[src/rtl/byte_deserializer_pkg.sv]
// ============================================================================
// byte_deserializer_pkg : shared width default and control-state encoding
// Rev 1.0
// ============================================================================
`default_nettype none

package byte_deserializer_pkg;

  localparam int DEFAULT_WIDTH = 8;

  localparam logic [0:0] ST_EMPTY = 1'b0;
  localparam logic [0:0] ST_FULL  = 1'b1;

endpackage : byte_deserializer_pkg

`default_nettype wire

[src/rtl/byte_deserializer_if.sv]
// ============================================================================
// byte_deserializer_if : serial input, word output handshake and status flags
// Rev 1.0
// ============================================================================
`default_nettype none

interface byte_deserializer_if #(
  parameter int WIDTH = byte_deserializer_pkg::DEFAULT_WIDTH
);

  logic             bit_in;
  logic             bit_valid;
  logic             sync;
  logic [WIDTH-1:0] out_data;
  logic             out_valid;
  logic             out_ready;
  logic             busy;
  logic             overrun;

  // Source/sink side: feeds bits and consumes words
  modport master (
    output bit_in, bit_valid, sync, out_ready,
    input  out_data, out_valid, busy, overrun
  );

  // Deserializer side
  modport slave (
    input  bit_in, bit_valid, sync, out_ready,
    output out_data, out_valid, busy, overrun
  );

endinterface : byte_deserializer_if

`default_nettype wire

[src/rtl/byte_deserializer.sv]
// ============================================================================
// byte_deserializer : MSB-first serial-to-parallel converter with a one-word
// holding register, valid/ready output and sticky overrun flag. Rev 1.0
// ============================================================================
`default_nettype none

module byte_deserializer
  import byte_deserializer_pkg::*;
#(
  parameter int WIDTH = DEFAULT_WIDTH
) (
  input  wire logic          clk,
  input  wire logic          rst,
  byte_deserializer_if.slave bus
);

  localparam int CW = $clog2(WIDTH + 1);

  // Only the low WIDTH-1 shifted bits ever reach the output; the newest bit
  // comes straight from bit_in on the completing edge.
  logic [WIDTH-2:0] shift_q, shift_d;
  logic [CW-1:0]    cnt_q, cnt_d;
  logic [0:0]       state_q, state_d;
  logic [WIDTH-1:0] data_q, data_d;
  logic             overrun_q, overrun_d;

  logic [CW-1:0]    cnt_base;
  logic [WIDTH-2:0] shift_base;
  logic [WIDTH-1:0] word;
  logic             complete;

  always_comb begin
    cnt_base   = bus.sync ? '0 : cnt_q;
    shift_base = bus.sync ? '0 : shift_q;
    word       = {shift_base, bus.bit_in};
    complete   = bus.bit_valid && (cnt_base == CW'(WIDTH - 1));

    shift_d = shift_base;
    cnt_d   = cnt_base;
    if (bus.bit_valid) begin
      shift_d = word[WIDTH-2:0];
      cnt_d   = complete ? '0 : cnt_base + CW'(1);
    end

    state_d   = state_q;
    data_d    = data_q;
    overrun_d = overrun_q;
    case (state_q)
      ST_EMPTY: begin
        if (complete) begin
          state_d = ST_FULL;
          data_d  = word;
        end
      end
      default: begin
        if (complete) begin
          // Stay FULL: either the held word leaves as the new one arrives,
          // or the new word is dropped.
          if (bus.out_ready) data_d    = word;
          else               overrun_d = 1'b1;
        end else if (bus.out_ready) begin
          state_d = ST_EMPTY;
        end
      end
    endcase
  end

  always_ff @(posedge clk) begin
    if (rst) begin
      shift_q   <= '0;
      cnt_q     <= '0;
      state_q   <= ST_EMPTY;
      data_q    <= '0;
      overrun_q <= 1'b0;
    end else begin
      shift_q   <= shift_d;
      cnt_q     <= cnt_d;
      state_q   <= state_d;
      data_q    <= data_d;
      overrun_q <= overrun_d;
    end
  end

  assign bus.out_data  = data_q;
  assign bus.out_valid = (state_q == ST_FULL);
  assign bus.busy      = (cnt_q != '0);
  assign bus.overrun   = overrun_q;

endmodule : byte_deserializer

`default_nettype wire

[src/flat_wrapper.sv]
// flat-port wrapper written by rule: the top's interface ports become plain ports
module byte_deserializer_flat import byte_deserializer_pkg::*;
#(
  parameter int WIDTH = DEFAULT_WIDTH
)
  (clk, rst, bus_bit_in, bus_bit_valid, bus_sync, bus_out_ready, bus_out_data, bus_out_valid, bus_busy, bus_overrun);
  byte_deserializer_if #(.WIDTH(WIDTH)) bus_i ();
  input  wire logic clk;
  input  wire logic rst;
  input wire logic [$bits(bus_i.bit_in)-1:0] bus_bit_in;
  input wire logic [$bits(bus_i.bit_valid)-1:0] bus_bit_valid;
  input wire logic [$bits(bus_i.sync)-1:0] bus_sync;
  input wire logic [$bits(bus_i.out_ready)-1:0] bus_out_ready;
  output wire logic [$bits(bus_i.out_data)-1:0] bus_out_data;
  output wire logic [$bits(bus_i.out_valid)-1:0] bus_out_valid;
  output wire logic [$bits(bus_i.busy)-1:0] bus_busy;
  output wire logic [$bits(bus_i.overrun)-1:0] bus_overrun;
  assign bus_i.bit_in = bus_bit_in;
  assign bus_i.bit_valid = bus_bit_valid;
  assign bus_i.sync = bus_sync;
  assign bus_i.out_ready = bus_out_ready;
  assign bus_out_data = bus_i.out_data;
  assign bus_out_valid = bus_i.out_valid;
  assign bus_busy = bus_i.busy;
  assign bus_overrun = bus_i.overrun;
  byte_deserializer #(.WIDTH(WIDTH)) u_core (.clk(clk), .rst(rst), .bus(bus_i));
endmodule
[config.mk]
export PLATFORM = asap7
export DESIGN_NAME = byte_deserializer_flat
export DESIGN_NICKNAME = d
export VERILOG_FILES = /design/src/rtl/byte_deserializer_pkg.sv /design/src/rtl/byte_deserializer_if.sv /design/src/rtl/byte_deserializer.sv /design/src/flat_wrapper.sv
export SDC_FILE = /design/constraint.sdc
export NUM_CORES = 1
export LEC_CHECK = 0
export BUFFER_PORTS_ARGS = -buffer_cell BUFx4_ASAP7_75t_R
export CORE_MARGIN = 1
export CORE_UTILIZATION = 50
export CORNER = TC
export CTS_BUF_LIST = BUFx8_ASAP7_75t_R
export DETAILED_ROUTE_END_ITERATION = 8
export PLACE_DENSITY = 0.76
export SLEW_MARGIN = 15
export SYNTH_ARGS = -nofsm -noshare
export SYNTH_HDL_FRONTEND = slang
export SYNTH_SLANG_ARGS = --single-unit
[constraint.sdc]
# times in ps, capacitances in fF
create_clock -name clk -period 200 [get_ports clk]
set_input_delay 30 -clock clk [delete_from_list [all_inputs] [get_ports clk]]
set_output_delay 30 -clock clk [all_outputs]
set_load 2 [all_outputs]
Word-level counts from Yosys, hierarchy flattened
Cells that the tools add are included.

Bits in read-only memories: 0. RAM bits: 0. Output and inout bits: 11. Bits in latches: 0. Memories kept: 0. Register bits after elaboration: 21.

Magnitude comparators: 0. Muxes and demuxes: 13. Shift-type cells: 0. $add $sub $neg: 1. Div/mod/pow operators: 0. Eq/ne operators: 2. Reduce and logical (&&, ||, !) cells: 4. Multipliers: 0. Bitwise operators: 1.

Operators with widths (number): 8-bit 2-to-1 mux (4); 7-bit 2-to-1 mux (2); 4-bit 2-to-1 mux (3); 4-bit by 1-bit adder with 4-bit output, second input constant (1); 4-bit by 3-bit equality test with 1-bit output, second input constant (1); 1-bit 2-to-1 mux (4); 4-bit nonzero test (1); 3-bit AND reduction (1); 2-bit != test, second input constant (1); 2-bit AND reduction (1); 1-bit logical AND (1); 1-bit NOT (1).

Longest topological paths before layout
Gate-level depths: netlist of the first run.

Word-level depth: 5. Depth in mapped cells: 6. Gate-level depth less buffers: 4.

Worst setup path after synthesis of the first run
No wires, ideal clock.

Path kind: flip-flop to flip-flop. Start: register u_core.state_q, in the netlist u_core.bus.out_valid. End: register u_core.data_q[5], in the netlist u_core.bus.out_data[5]. Path slack: -19.1 ps. Arrival: 197.6 ps. Stages on the path, launching flop included: 6. Setup time: 21.5 ps. Path buffers: 1. Data required time: 178.5 ps. Path through: DFFHQNx1 NOR2x1 OR3x1 BUFx6f OR4x1 AOI21x1.

Longest elaborated chain between the ends: 2. Elaborated cells between the ends (all ways): 3. Those cells by class: eq/ne: 1; mux: 1; reduce/logical: 1.

Ends and longest elaborated chain: start: declaration (RTL line byte_deserializer.sv:23) `logic [0:0] state_q, state_d;`; start signal: assignment (RTL line byte_deserializer.sv:78) `state_q <= state_d;`; 2-bit != test (no source line); 2-bit AND reduction (no source line); end signal: assignment (RTL line byte_deserializer.sv:79) `data_q <= data_d;`; end: declaration (RTL line byte_deserializer.sv:24) `logic [WIDTH-1:0] data_q, data_d;`.

Parallel ways exist; a longest one is shown, timed or not. A chain may end at the register's enable or synchronous reset.

Worst setup path after layout of the first run
Start: register u_core.cnt_q[1]. End: output bus_busy.

Longest elaborated chain between the ends: 1.

Ends and longest elaborated chain: start: declaration (RTL line byte_deserializer.sv:22) `logic [CW-1:0] cnt_q, cnt_d;`; start signal: assignment (RTL line byte_deserializer.sv:77) `cnt_q <= cnt_d;`; 4-bit nonzero test (RTL line byte_deserializer.sv:86) `assign bus.busy = (cnt_q != '0);`; end: declaration (RTL line flat_wrapper.sv:16) `output wire logic [$bits(bus_i.busy)-1:0] bus_busy;`.

No other way between the ends.

==> flow_summary.html, run 1 <==
<table>
<tr><th>Metric</th><th>Value</th></tr>
<tr><th colspan="2">Synthesis</th></tr>
<tr><td>Mapped Avg Cell Area</td><td>approximately 0.13 µm²</td></tr>
<tr><td>Sequential cell area fraction in the yosys report</td><td>44.2%</td></tr>
<tr><td>Synthesized-area fraction occupied by xor and xnor cells</td><td>about 1.2%</td></tr>
<tr><td>Simple-gate share of the synthesized area</td><td>between 10% and 20%</td></tr>
<tr><td>Largest family of logic cells by synthesized area</td><td>compound AO/OA/AOI/OAI gates</td></tr>
<tr><td>Most frequent cell after synthesis</td><td>DFFHQNx1_ASAP7_75t_R</td></tr>
<tr><td>Post-synthesis compound-gate area fraction</td><td>between 20% and 30%</td></tr>
<tr><td>Top cells by area, synth</td><td>DFFHQNx1_ASAP7_75t_R (44%), AOI21x1_ASAP7_75t_R (9.3%), OAI21x1_ASAP7_75t_R (8.4%)</td></tr>
<tr><td>Syn Inst Count</td><td>103</td></tr>
<tr><td>Synth warn</td><td>1</td></tr>
<tr><td>Adder and majority cell fraction of the synthesized area</td><td>0%</td></tr>
<tr><td>Commonest register cell after synthesis</td><td>DFFHQNx1_ASAP7_75t_R</td></tr>
<tr><td>Post-synth cell types</td><td>18</td></tr>
<tr><td>Share of flip-flops with an asynchronous set or reset</td><td>0%</td></tr>
<tr><td>Commonest cells in the synthesized netlist</td><td>DFFHQNx1_ASAP7_75t_R (21), INVx1_ASAP7_75t_R (16), AOI21x1_ASAP7_75t_R (11)</td></tr>
<tr><td>Share of the synthesized area in the top cell type</td><td>between 40 and 50%</td></tr>
<tr><td>Number of storage elements in the synthesis netlist</td><td>21</td></tr>
<tr><td>Syn nets</td><td>about 110</td></tr>
<tr><td>Leading area contributor after synthesis</td><td>DFFHQNx1_ASAP7_75t_R</td></tr>
<tr><td>Total standard cell area after synthesis</td><td>between 10 and 15 µm²</td></tr>
<tr><th colspan="2">Finish</th></tr>
<tr><td>Filler instances</td><td>around 150</td></tr>
<tr><td>Final core utilization</td><td>68.0%</td></tr>
<tr><td>Count of placed standard cells in the final layout, fillers left out</td><td>173</td></tr>
<tr><td>Fraction of final layout cells with drive strength greater than 1</td><td>a little under two fifths</td></tr>
<tr><td>Area added between synthesis and finish</td><td>30.5%</td></tr>
<tr><td>Antenna diode instance count</td><td>0</td></tr>
<tr><td>Final-stage net count</td><td>142</td></tr>
<tr><th colspan="2">Timing</th></tr>
<tr><td>Worst hold slack</td><td>a little over 8 ps</td></tr>
<tr><td>Final hold violation count</td><td>0</td></tr>
<tr><td>Setup Skew</td><td>1.55 ps</td></tr>
<tr><td>Crit path setup slack, layout</td><td>-9.24 ps</td></tr>
<tr><td>Setup Total Neg Slack</td><td>-9.24 ps</td></tr>
<tr><td>Max_slew headroom</td><td>between 80 and 90%</td></tr>
<tr><td>Unrepaired setup endpoints after global routing</td><td>yes</td></tr>
<tr><td>Achievable Freq</td><td>~4800 MHz</td></tr>
<tr><td>Final Max Tran Viols</td><td>0</td></tr>
<tr><td>Share of the clock period used by the worst path</td><td>105%</td></tr>
<tr><td>Number of failing setup endpoints in the final timing report</td><td>1</td></tr>
<tr><td>Worst-margin pin slew</td><td>about 54 ps</td></tr>
<tr><td>Min Tclk post-route</td><td>209 ps</td></tr>
<tr><th colspan="2">Drt</th></tr>
<tr><td>DRC violation total after the first TritonRoute iteration</td><td>24</td></tr>
<tr><td>First-pass detailed-route iteration total</td><td>3</td></tr>
<tr><td>Routed len/inst</td><td>1.31 µm</td></tr>
<tr><td>Number of DRC violations after detailed routing</td><td>0</td></tr>
<tr><td>Total wire length after detailed routing</td><td>between 200 and 250 µm</td></tr>
<tr><td>Number of vias after detailed routing</td><td>between 900 and 1000</td></tr>
<tr><td>Number of antenna-violating nets in the routed design</td><td>0</td></tr>
<tr><td>Post-detailed-route via-to-cell ratio</td><td>5.54</td></tr>
<tr><th colspan="2">Worst setup path</th></tr>
<tr><td>Critical path class</td><td>flop to primary output</td></tr>
<tr><td>Worst Path Arrival</td><td>approximately 180 ps</td></tr>
<tr><td>Endpoint type of the worst setup path</td><td>primary output</td></tr>
<tr><td>Worst path bufs/invs</td><td>3</td></tr>
<tr><td>Peak per-stage delay on the critical path</td><td>~55 ps</td></tr>
<tr><td>Data required time of the critical path</td><td>around 170 ps</td></tr>
<tr><td>Max Fanout on Critical Path</td><td>2</td></tr>
<tr><td>Cell-by-cell trace of the critical path</td><td>BUFx3 -&gt; AND4x1 -&gt; INVx1 -&gt; BUFx4f</td></tr>
<tr><td>Critical-path top delay cell</td><td>DFFHQNx1_ASAP7_75t_R</td></tr>
<tr><td>CP Launch Type</td><td>flop</td></tr>
<tr><td>Dominant delay contributor by cell family on the critical path</td><td>flip-flops</td></tr>
<tr><th colspan="2">Floorplan</th></tr>
<tr><td>IO Pins</td><td>17</td></tr>
<tr><td>Die W</td><td>between 7 and 8 µm</td></tr>
<tr><td>Initial standard-cell utilization of the core</td><td>between 50% and 60%</td></tr>
<tr><td>Total number of placement rows</td><td>19</td></tr>
<tr><td>DIE HEIGHT</td><td>7.26 µm</td></tr>
<tr><td>Total die area</td><td>52.8 µm²</td></tr>
<tr><td>Placeable core region</td><td>between 20 and 30 µm²</td></tr>
<tr><th colspan="2">Place</th></tr>
<tr><td>Port Buf Inserts</td><td>16</td></tr>
<tr><td>DP Worst Slack</td><td>-3.74 ps</td></tr>
<tr><td>HPWL after detailed placement</td><td>around 160 µm</td></tr>
<tr><td>Gpl congestion</td><td>between 0.4 and 0.5</td></tr>
<tr><td>Placed instance count</td><td>between 150 and 200</td></tr>
<tr><th colspan="2">Clock network</th></tr>
<tr><td>Deepest level of the CTS H-tree</td><td>1</td></tr>
<tr><td>CTS tree</td><td>built</td></tr>
<tr><td>Clock net sink count</td><td>21</td></tr>
<tr><td>CTS Hold Buffers Added</td><td>0</td></tr>
<tr><td>Clock buffer depth</td><td>2</td></tr>
<tr><td>Worst skew pair latency</td><td>about 45 ps</td></tr>
<tr><td>Clock-pin slew on the worst setup and hold paths</td><td>between 15 and 20 ps</td></tr>
<tr><td>Buffer type at the clock tree root</td><td>BUFx8_ASAP7_75t_R</td></tr>
<tr><td>CTS buffer count</td><td>3</td></tr>
<tr><th colspan="2">Power</th></tr>
<tr><td>Cell internal pwr</td><td>0.000189 W</td></tr>
<tr><td>Clock share of power</td><td>between 30% and 40%</td></tr>
<tr><td>Power density over the cells</td><td>between 10000 and 15000 mW/mm²</td></tr>
<tr><td>Switching power of the nets</td><td>about 0.000051 W</td></tr>
<tr><td>Part of the total power dissipated in sequential elements</td><td>53.7%</td></tr>
<tr><td>Worst vdd rail ir drop</td><td>around 7.5 mV</td></tr>
<tr><td>Part of the total power dissipated in combinational logic</td><td>8.5%</td></tr>
<tr><td>Leak Pwr</td><td>between 15 and 20 nW</td></tr>
<tr><td>Switching Fraction</td><td>21.2%</td></tr>
<tr><th colspan="2">Run</th></tr>
<tr><td>Count of maximum capacitance violations</td><td>0</td></tr>
<tr><th colspan="2">GRT</th></tr>
<tr><td>Largest net degree at the start of global routing</td><td>17</td></tr>
<tr><td>Global route total overflow</td><td>0</td></tr>
<tr><td>Global-route wire length before repair</td><td>384 µm</td></tr>
<tr><td>Total global-route track usage</td><td>5.75%</td></tr>
<tr><td>Vias in the first global route</td><td>between 900 and 1000</td></tr>
<tr><th colspan="2">Min path</th></tr>
<tr><td>Path category of the worst min-delay check</td><td>input port to flop</td></tr>
<tr><th colspan="2">Outcome</th></tr>
<tr><td>Failing checks</td><td>setup timing</td></tr>
<tr><td>Run status</td><td>finished, violations left</td></tr>
</table>
[through the flow]
stage	instance area, µm²	total power, W
global placement	17.1	0.000151
detailed placement	17.1	0.000152
floorplan	13.9	0.000145
CTS	18.0	0.000241
global route	18.1	0.000245
finish	18.1	0.000239
[worst paths after layout]
| path | startpoint | to | slack (ps) | cells past startpoint |
|---|---|---|---|---|
| setup reg to reg | u_core.cnt_q[3]$_SDFF_PP0_ | u_core.bus.out_data[3]$_SDFFE_PP0P_ | 1 | 4 |
| setup / recovery | u_core.cnt_q[1]$_SDFF_PP0_ | bus_busy | -9 | 4 |
| hold reg to reg | u_core.bus.overrun$_SDFFE_PP0P_ | u_core.bus.overrun$_SDFFE_PP0P_ | 54 | 1 |
| hold / removal | rst | u_core.bus.out_data[7]$_SDFFE_PP0P_ | 8 | 2 |
[kinds of logic after synthesis]
logic type      count (synthesis)
compound gates                 28
xor+xnor                        1
buf+inv                        24
flops                          21
simple gates                   29
[cell usage in the layout (no fill, tap or decap), drive strengths merged]
master	instances
BUF	38
DFFHQN	21
INV	18
AOI21	11
OAI21	10
OR4	9
NAND2	7
OA211	7
OR3	6
NOR2	2
AND3	2
AND4	1
XOR2	1
AND2	1
OR2	1
[worst reg2reg max path, delay by kind of cell (launching register included)]
family                 cells  stage delay, ps
AND/OR/NAND/NOR            2             102
flip-flops                 1              59
AO/OA/AOI/OAI              1              14
buffers and inverters      1              11
[power groups by stage]
| stage | registers [W] | logic [W] | clock network, W |
|---|---|---|---|
| floorplan | 0.000133 | 0.0000118 | 0 |
| global placement | 0.000133 | 0.0000189 | 0 |
| detailed placement | 0.000133 | 0.0000192 | 0 |
| CTS | 0.000129 | 0.0000203 | 0.0000918 |
| global route | 0.000129 | 0.0000212 | 0.0000948 |
| finish | 0.000129 | 0.0000203 | 0.0000906 |
[layer usage]
layer / vias up / GRT usage (%) / wire [µm]
M1: 411 / - / -
M2: 503 / 12.7 / 94
M3: 31 / 10.9 / 108
M4: 14 / 1.87 / 10
M5: 0 / 2.82 / 12
M6: 0 / 0 / 0
M7: - / 0 / 0
[layout make-up]
class,count,area [µm²],area share (%)
Multi-Input combinational cell,58,6.12,33.9
Timing Repair Buffer,35,3.37,18.6
Sequential cell,21,6.12,33.9
Tap cell,38,1.11,6.13
Inverter,17,0.787,4.35
Clock buffer,3,0.525,2.90
Clock inverter,1,0.0437,0.242
[registers in the layout, summed over array words and instances, names as in the netlist]
name,cells
u_core.cnt_q,4
u_core.shift_q,7
u_core.bus.out_data,8
u_core.bus.overrun,1
u_core.bus.out_valid,1
[timing repair]
item                       4_1_cts  5_1_grt
resized for setup                1        0
setup buffers                    3        1
cloned                           0        0
pin swaps                        1        2
setup endpoints to repair        1        8
Note: power is estimated with default switching activity, not from simulation.
==> run 2, diff against run 1 <==
- PLACE_DENSITY: 0.76 -> 0.73
- clock period: 200 -> 260 ps (I/O delays scaled with it)
==> run 2 against run 1 <==
  * Global-route usage shrank 0.67 points
  * The flow now finishes without violations
  * Non-clock buffer count decreased by 14
  * Routed wire length fell by 13%
  * Critical endpoint unchanged
  * Clock skew is 0.090 ps higher
  * Worst hold slack improved by 16 ps
  * Die area did not move
  * First-iteration DRC count decreased by 58%
  * Final cell count is 8.1% lower
  * Combinational power fell by 36%
==> flow_summary.html, run 2 (synthesis results as in run 1) <==
<table>
<tr><th>Metric</th><th>Value</th></tr>
<tr><th colspan="2">Outcome</th></tr>
<tr><td>Run status</td><td>finished clean</td></tr>
<tr><th colspan="2">Drt</th></tr>
<tr><td>Number of antenna-violating nets in the routed design</td><td>0</td></tr>
<tr><td>Routed len/inst</td><td>1.23 µm</td></tr>
<tr><td>DRC violation total after the first TritonRoute iteration</td><td>10</td></tr>
<tr><td>First-pass detailed-route iteration total</td><td>2</td></tr>
<tr><td>Total wire length after detailed routing</td><td>196 µm</td></tr>
<tr><td>Number of DRC violations after detailed routing</td><td>0</td></tr>
<tr><td>M4 wire len</td><td>~15 µm</td></tr>
<tr><td>Routed length on M2</td><td>approximately 79 µm</td></tr>
<tr><td>Post-detailed-route via-to-cell ratio</td><td>slightly below 6</td></tr>
<tr><td>Number of vias after detailed routing</td><td>~920</td></tr>
<tr><td>M3 WL post-DR</td><td>about 90 µm</td></tr>
<tr><th colspan="2">Power</th></tr>
<tr><td>Part of the total power dissipated in sequential elements</td><td>between 50% and 60%</td></tr>
<tr><td>Worst vdd rail ir drop</td><td>slightly above 5 mV</td></tr>
<tr><td>Power density over the cells</td><td>10800 mW/mm²</td></tr>
<tr><td>Switching power of the nets</td><td>between 0.00003 and 0.00004 W</td></tr>
<tr><td>Cell internal pwr</td><td>0.000143 W</td></tr>
<tr><td>Part of the total power dissipated in combinational logic</td><td>a little over 7%</td></tr>
<tr><td>Clock share of power</td><td>between 30% and 40%</td></tr>
<tr><td>Leak Pwr</td><td>between 15 and 20 nW</td></tr>
<tr><td>Switching Fraction</td><td>a little over a fifth</td></tr>
<tr><th colspan="2">Worst setup path</th></tr>
<tr><td>Peak per-stage delay on the critical path</td><td>55 ps</td></tr>
<tr><td>Worst-case reg-to-reg path depth</td><td>4</td></tr>
<tr><td>Data required time of the critical path</td><td>roughly 220 ps</td></tr>
<tr><td>CP Launch Type</td><td>flop</td></tr>
<tr><td>Max Fanout on Critical Path</td><td>5</td></tr>
<tr><td>Critical-path top delay cell</td><td>DFFHQNx1_ASAP7_75t_R</td></tr>
<tr><td>Endpoint type of the worst setup path</td><td>primary output</td></tr>
<tr><td>RR Endpoint</td><td>u_core.bus.out_data[4]$_SDFFE_PP0P_</td></tr>
<tr><td>Cell-by-cell trace of the critical path</td><td>BUFx3 -&gt; AND4x1 -&gt; INVx1 -&gt; BUFx4</td></tr>
<tr><td>R2R setup slack</td><td>around 36 ps</td></tr>
<tr><td>Critical path class</td><td>flop to primary output</td></tr>
<tr><td>Beginning of the worst register-to-register path</td><td>u_core.bus.out_valid$_SDFF_PP0_</td></tr>
<tr><td>Worst Path Arrival</td><td>roughly 190 ps</td></tr>
<tr><th colspan="2">Floorplan</th></tr>
<tr><td>Placeable core region</td><td>26.6 µm²</td></tr>
<tr><td>Initial standard-cell utilization of the core</td><td>between 50% and 60%</td></tr>
<tr><td>Die W</td><td>between 7 and 8 µm</td></tr>
<tr><td>IO Pins</td><td>17</td></tr>
<tr><td>DIE HEIGHT</td><td>a little over 7 µm</td></tr>
<tr><td>Total number of placement rows</td><td>19</td></tr>
<tr><td>Total die area</td><td>roughly 53 µm²</td></tr>
<tr><th colspan="2">Finish</th></tr>
<tr><td>Final core utilization</td><td>a little over three fifths</td></tr>
<tr><td>Leading cell type in the layout, fill and taps excluded</td><td>DFFHQNx1_ASAP7_75t_R</td></tr>
<tr><td>Sequential cell area</td><td>~6 µm²</td></tr>
<tr><td>Area added between synthesis and finish</td><td>21.5%</td></tr>
<tr><td>Most used cells in the layout excluding fill and tap cells</td><td>DFFHQNx1_ASAP7_75t_R (21), INVx1_ASAP7_75t_R (16), BUFx4_ASAP7_75t_R (16)</td></tr>
<tr><td>Antenna diode instance count</td><td>0</td></tr>
<tr><td>Multi-input logic area</td><td>about 6.1 µm²</td></tr>
<tr><td>Number of flip-flops under the largest register name</td><td>8</td></tr>
<tr><td>Fraction of final layout cells with drive strength greater than 1</td><td>between 20% and 30%</td></tr>
<tr><td>Final-stage net count</td><td>128</td></tr>
<tr><td>Filler instances</td><td>between 100 and 150</td></tr>
<tr><th colspan="2">Timing</th></tr>
<tr><td>Unrepaired setup endpoints after global routing</td><td>no</td></tr>
<tr><td>Max_slew headroom</td><td>around two thirds</td></tr>
<tr><td>Number of failing setup endpoints in the final timing report</td><td>0</td></tr>
<tr><td>Achievable Freq</td><td>between 4000 and 5000 MHz</td></tr>
<tr><td>Final Max Tran Viols</td><td>0</td></tr>
<tr><td>Final hold violation count</td><td>0</td></tr>
<tr><td>Worst hold slack</td><td>24.3 ps</td></tr>
<tr><td>Share of the clock period used by the worst path</td><td>88.6%</td></tr>
<tr><td>Setup Skew</td><td>1.64 ps</td></tr>
<tr><td>Min Tclk post-route</td><td>230 ps</td></tr>
<tr><td>Worst-margin pin slew</td><td>about 110 ps</td></tr>
<tr><td>Setup Total Neg Slack</td><td>0 ps</td></tr>
<tr><th colspan="2">Clock network</th></tr>
<tr><td>Worst skew pair latency</td><td>between 40 and 50 ps</td></tr>
<tr><td>CTS tree</td><td>built</td></tr>
<tr><td>Clock buffer depth</td><td>2</td></tr>
<tr><td>Post-CTS sizing</td><td>0</td></tr>
<tr><td>Setup bufs post-CTS</td><td>0</td></tr>
<tr><td>CTS Hold Buffers Added</td><td>0</td></tr>
<tr><td>Buffer type at the clock tree root</td><td>BUFx8_ASAP7_75t_R</td></tr>
<tr><td>CTS buffer count</td><td>3</td></tr>
<tr><td>Clock-pin slew on the worst setup and hold paths</td><td>approximately 15 ps</td></tr>
<tr><td>Clock net sink count</td><td>21</td></tr>
<tr><td>Deepest level of the CTS H-tree</td><td>1</td></tr>
<tr><th colspan="2">GRT</th></tr>
<tr><td>Vias in the first global route</td><td>between 800 and 900</td></tr>
<tr><td>Largest net degree at the start of global routing</td><td>20</td></tr>
<tr><td>Total global-route track usage</td><td>under 10%</td></tr>
<tr><td>Global route total overflow</td><td>0</td></tr>
<tr><td>Global-route wire length before repair</td><td>roughly 340 µm</td></tr>
<tr><th colspan="2">Min path</th></tr>
<tr><td>Worst hold path endpoint</td><td>u_core.bus.out_data[5]$_SDFFE_PP0P_</td></tr>
<tr><td>Source of the worst hold timing path</td><td>rst</td></tr>
<tr><td>Path category of the worst min-delay check</td><td>input port to flop</td></tr>
<tr><td>Instance count along the most critical hold path</td><td>2</td></tr>
<tr><th colspan="2">Place</th></tr>
<tr><td>Gpl congestion</td><td>around 0.46</td></tr>
<tr><td>Port Buf Inserts</td><td>16</td></tr>
<tr><td>HPWL after detailed placement</td><td>about 150 µm</td></tr>
<tr><th colspan="2">Run</th></tr>
<tr><td>Count of maximum capacitance violations</td><td>0</td></tr>
</table>
[run 2: area by class of cell]
| cell class | instances | area share (%) |
|---|---|---|
| Tap cell | 38 | 6.59 |
| Clock inverter | 1 | 0.347 |
| Inverter | 17 | 4.59 |
| Multi-Input combinational cell | 58 | 36.3 |
| Timing Repair Buffer | 21 | 12.7 |
| Sequential cell | 21 | 36.4 |
| Clock buffer | 3 | 3.12 |
[run 2: per-layer routing]
| metal | track usage, % | up-vias | share of wire [%] |
|---|---|---|---|
| M6 | 0 | 0 | 0 |
| M2 | 11.5 | 475 | 40 |
| M7 | 0 | - | 0 |
| M4 | 2.03 | 17 | 7.7 |
| M1 | - | 383 | - |
| M5 | 2.41 | 0 | 5.1 |
| M3 | 9.12 | 44 | 46 |
[run 2: metrics by stage]
| step | total power, W | instance area (µm²) | instances | setup WS (ps) |
|---|---|---|---|---|
| floorplan | 0.000111 | 13.9 | 103 | 40.9 |
| global placement | 0.000115 | 16.2 | 155 | 20.0 |
| detailed placement | 0.000115 | 16.2 | 155 | 18.9 |
| CTS | 0.000183 | 16.8 | 159 | 29.3 |
| global route | 0.000186 | 16.8 | 159 | 23.6 |
| finish | 0.000182 | 16.8 | 159 | 29.5 |
[run 2: how the worst max path moves through the flow]
stage	slack (ps)	cells after the start	end	startpoint
after floorplan	41	5	u_core.bus.out_data[5]$_SDFFE_PP0P_	u_core.bus.out_valid$_SDFF_PP0_
after global placement	20	6	u_core.bus.out_data[4]$_SDFFE_PP0P_	bus_bit_valid
after detailed placement	19	6	u_core.bus.out_data[4]$_SDFFE_PP0P_	bus_bit_valid
after CTS	29	4	bus_busy	u_core.cnt_q[0]$_SDFF_PP0_
after global routing	24	4	bus_busy	u_core.cnt_q[0]$_SDFF_PP0_
final	30	4	bus_busy	u_core.cnt_q[0]$_SDFF_PP0_
[run 2: critical path, delay by kind of cell, from the launching register on]
family	cells	cell delay [ps]
DFF	1	55
and+or+nand+nor	1	30
buffers and inverters	3	61
[run 2: power groups by stage]
| stage | clock (W) | sequential (W) | combinational [W] |
|---|---|---|---|
| 2_1_floorplan | 0 | 0.000102 | 0.00000911 |
| 3_3_place_gp | 0 | 0.000102 | 0.0000129 |
| 3_5_place_dp | 0 | 0.000102 | 0.0000131 |
| 4_1_cts | 0.0000705 | 0.0000991 | 0.0000131 |
| 5_1_grt | 0.0000735 | 0.0000990 | 0.0000138 |
| 6_report | 0.0000701 | 0.0000990 | 0.0000130 |
==> run 3, diff against run 2 <==
- PLACE_DENSITY: 0.73 -> 0.8
==> run 3 against run 2 <==
  * Worst hold slack got worse by 1.4 ps
  * Final cell count up 3.1%
  * Clock-buffer cell count unchanged
  * Die area stayed put
  * Fmax up 0.38%
  * First-iteration DRC count rose by 110%
  * Critical path depth unchanged
  * Clock skew is 0.14 ps higher
  * Highest routed layer unchanged
==> flow_summary.html, run 3 (synthesis results as in run 1) <==
<table>
<tr><th>Metric</th><th>Value</th></tr>
<tr><th colspan="2">Outcome</th></tr>
<tr><td>Run status</td><td>finished clean</td></tr>
<tr><th colspan="2">Drt</th></tr>
<tr><td>Number of vias after detailed routing</td><td>roughly 950</td></tr>
<tr><td>Routed len/inst</td><td>approximately 1.2 µm</td></tr>
<tr><td>Number of DRC violations after detailed routing</td><td>0</td></tr>
<tr><td>Post-detailed-route via-to-cell ratio</td><td>5.80</td></tr>
<tr><td>DRC violation total after the first TritonRoute iteration</td><td>21</td></tr>
<tr><td>Total wire length after detailed routing</td><td>203 µm</td></tr>
<tr><td>First-pass detailed-route iteration total</td><td>2</td></tr>
<tr><td>Number of antenna-violating nets in the routed design</td><td>0</td></tr>
<tr><th colspan="2">Worst setup path</th></tr>
<tr><td>Data required time of the critical path</td><td>around 220 ps</td></tr>
<tr><td>Max Fanout on Critical Path</td><td>5</td></tr>
<tr><td>Endpoint type of the worst setup path</td><td>primary output</td></tr>
<tr><td>Worst Path Arrival</td><td>191 ps</td></tr>
<tr><td>Worst-case reg-to-reg path depth</td><td>4</td></tr>
<tr><td>CP Launch Type</td><td>flop</td></tr>
<tr><td>Critical path class</td><td>flop to primary output</td></tr>
<tr><th colspan="2">Place</th></tr>
<tr><td>DP Worst Slack</td><td>about 23 ps</td></tr>
<tr><td>Gpl congestion</td><td>around 0.46</td></tr>
<tr><td>Placed instance count</td><td>160</td></tr>
<tr><td>HPWL after detailed placement</td><td>~160 µm</td></tr>
<tr><td>Port Buf Inserts</td><td>16</td></tr>
<tr><th colspan="2">Floorplan</th></tr>
<tr><td>Total die area</td><td>about 53 µm²</td></tr>
<tr><td>DIE HEIGHT</td><td>approximately 7.3 µm</td></tr>
<tr><td>Total number of placement rows</td><td>19</td></tr>
<tr><td>Initial standard-cell utilization of the core</td><td>~52%</td></tr>
<tr><td>Die W</td><td>7.26 µm</td></tr>
<tr><td>IO Pins</td><td>17</td></tr>
<tr><td>Placeable core region</td><td>26.6 µm²</td></tr>
<tr><th colspan="2">Timing</th></tr>
<tr><td>Worst-margin pin slew</td><td>roughly 110 ps</td></tr>
<tr><td>Setup Total Neg Slack</td><td>0 ps</td></tr>
<tr><td>Setup Skew</td><td>1.78 ps</td></tr>
<tr><td>Number of failing setup endpoints in the final timing report</td><td>0</td></tr>
<tr><td>Unrepaired setup endpoints after global routing</td><td>no</td></tr>
<tr><td>Achievable Freq</td><td>roughly 4400 MHz</td></tr>
<tr><td>Crit path setup slack, layout</td><td>30.4 ps</td></tr>
<tr><td>Final Max Tran Viols</td><td>0</td></tr>
<tr><td>Max_slew headroom</td><td>between 60% and 70%</td></tr>
<tr><td>Final hold violation count</td><td>0</td></tr>
<tr><td>Min Tclk post-route</td><td>230 ps</td></tr>
<tr><td>Share of the clock period used by the worst path</td><td>between 80% and 90%</td></tr>
<tr><th colspan="2">Finish</th></tr>
<tr><td>Area added between synthesis and finish</td><td>24.2%</td></tr>
<tr><td>Filler instances</td><td>~150</td></tr>
<tr><td>Fraction of final layout cells with drive strength greater than 1</td><td>about a third</td></tr>
<tr><td>Final-stage net count</td><td>between 100 and 150</td></tr>
<tr><td>Most used cells in the layout excluding fill and tap cells</td><td>DFFHQNx1_ASAP7_75t_R (21), INVx1_ASAP7_75t_R (16), BUFx4_ASAP7_75t_R (16)</td></tr>
<tr><td>Antenna diode instance count</td><td>0</td></tr>
<tr><td>Sequential cell area</td><td>approximately 6.1 µm²</td></tr>
<tr><td>Leading cell type in the layout, fill and taps excluded</td><td>DFFHQNx1_ASAP7_75t_R</td></tr>
<tr><td>Multi-input logic area</td><td>~6.1 µm²</td></tr>
<tr><td>Count of placed standard cells in the final layout, fillers left out</td><td>~160</td></tr>
<tr><td>Number of flip-flops under the largest register name</td><td>8</td></tr>
<tr><th colspan="2">GRT</th></tr>
<tr><td>Global route total overflow</td><td>0</td></tr>
<tr><td>Total global-route track usage</td><td>5.27%</td></tr>
<tr><td>Global-route wire length before repair</td><td>about 360 µm</td></tr>
<tr><td>Largest net degree at the start of global routing</td><td>16</td></tr>
<tr><td>Vias in the first global route</td><td>around 930</td></tr>
<tr><th colspan="2">Power</th></tr>
<tr><td>Overall power</td><td>about 0.00018 W</td></tr>
<tr><td>Worst vdd rail ir drop</td><td>approximately 5.2 mV</td></tr>
<tr><td>Leak Pwr</td><td>approximately 17 nW</td></tr>
<tr><td>Power density over the cells</td><td>10700 mW/mm²</td></tr>
<tr><th colspan="2">Clock network</th></tr>
<tr><td>Post-CTS sizing</td><td>0</td></tr>
<tr><td>CTS Hold Buffers Added</td><td>0</td></tr>
<tr><td>Clock net sink count</td><td>21</td></tr>
<tr><td>Clock buffer depth</td><td>2</td></tr>
<tr><td>CTS tree</td><td>built</td></tr>
<tr><td>Clock-pin slew on the worst setup and hold paths</td><td>around 16 ps</td></tr>
<tr><td>CTS buffer count</td><td>3</td></tr>
<tr><td>Deepest level of the CTS H-tree</td><td>1</td></tr>
<tr><td>Buffer type at the clock tree root</td><td>BUFx8_ASAP7_75t_R</td></tr>
<tr><td>Setup bufs post-CTS</td><td>0</td></tr>
<tr><td>Worst skew pair latency</td><td>45 ps</td></tr>
<tr><th colspan="2">Run</th></tr>
<tr><td>Count of maximum capacitance violations</td><td>0</td></tr>
<tr><th colspan="2">Min path</th></tr>
<tr><td>Instance count along the most critical hold path</td><td>2</td></tr>
<tr><td>Path category of the worst min-delay check</td><td>input port to flop</td></tr>
</table>
## run 3: cell types whose count changed in the layout (fill, tap and decap cells not counted), sizes merged
cell,change
BUF,+5
## run 3: worst paths after layout
path / startpoint / to / slack [ps]
worst min-delay path: rst / u_core.bus.out_data[6]$_SDFFE_PP0P_ / 23
worst max register to register: u_core.bus.out_valid$_SDFF_PP0_ / u_core.bus.out_data[7]$_SDFFE_PP0P_ / 35
worst max-delay path: u_core.cnt_q[2]$_SDFF_PP0_ / bus_busy / 30
worst min register to register: u_core.bus.overrun$_SDFFE_PP0P_ / u_core.bus.overrun$_SDFFE_PP0P_ / 54
## run 3: per-stage QoR
step                      utilization [%]  hold WS, ps  instance area [µm²]
final                                64.7         22.9                 17.2
after floorplan                         -         49.0                 13.9
after global placement               62.5         53.9                 16.6
after CTS                            64.7         23.9                 17.2
after detailed placement             62.5         54.2                 16.6
after global routing                 64.7         24.8                 17.2
## run 3: layer usage
layer | track usage [%] | wire (µm) | up-vias
M6 | 0 | 0 | 0
M4 | 2.27 | 14 | 17
M3 | 10.5 | 102 | 46
M7 | 0 | 0 | -
M5 | 2.08 | 10 | 0
M2 | 10.9 | 75 | 495
M1 | - | - | 393
## run 3: final cells by class
type | count | share of cell area, %
Tap cell | 38 | 6.44
Clock buffer | 3 | 3.05
Inverter | 17 | 4.49
Multi-Input combinational cell | 58 | 35.5
Sequential cell | 21 | 35.6
Clock inverter | 1 | 0.339
Timing Repair Buffer | 26 | 14.6
## run 3: where the power goes
part / leakage [nW] / switching, W / internal (W) / total (W)
registers: 4.63 / 0.00000116 / 0.0000977 / 0.0000988
logic: 11.1 / 0.00000776 / 0.00000644 / 0.0000142
clock network: 0.767 / 0.0000306 / 0.0000403 / 0.0000709
total: 16.5 / 0.0000395 / 0.000144 / 0.000184
## run 3: worst max-delay path: stages, from the launching register on
cell                  delay (ps)
DFFHQNx1_ASAP7_75t_R          55
BUFx3_ASAP7_75t_R             25
AND4x1_ASAP7_75t_R            31
INVx1_ASAP7_75t_R              8
BUFx4_ASAP7_75t_R             26
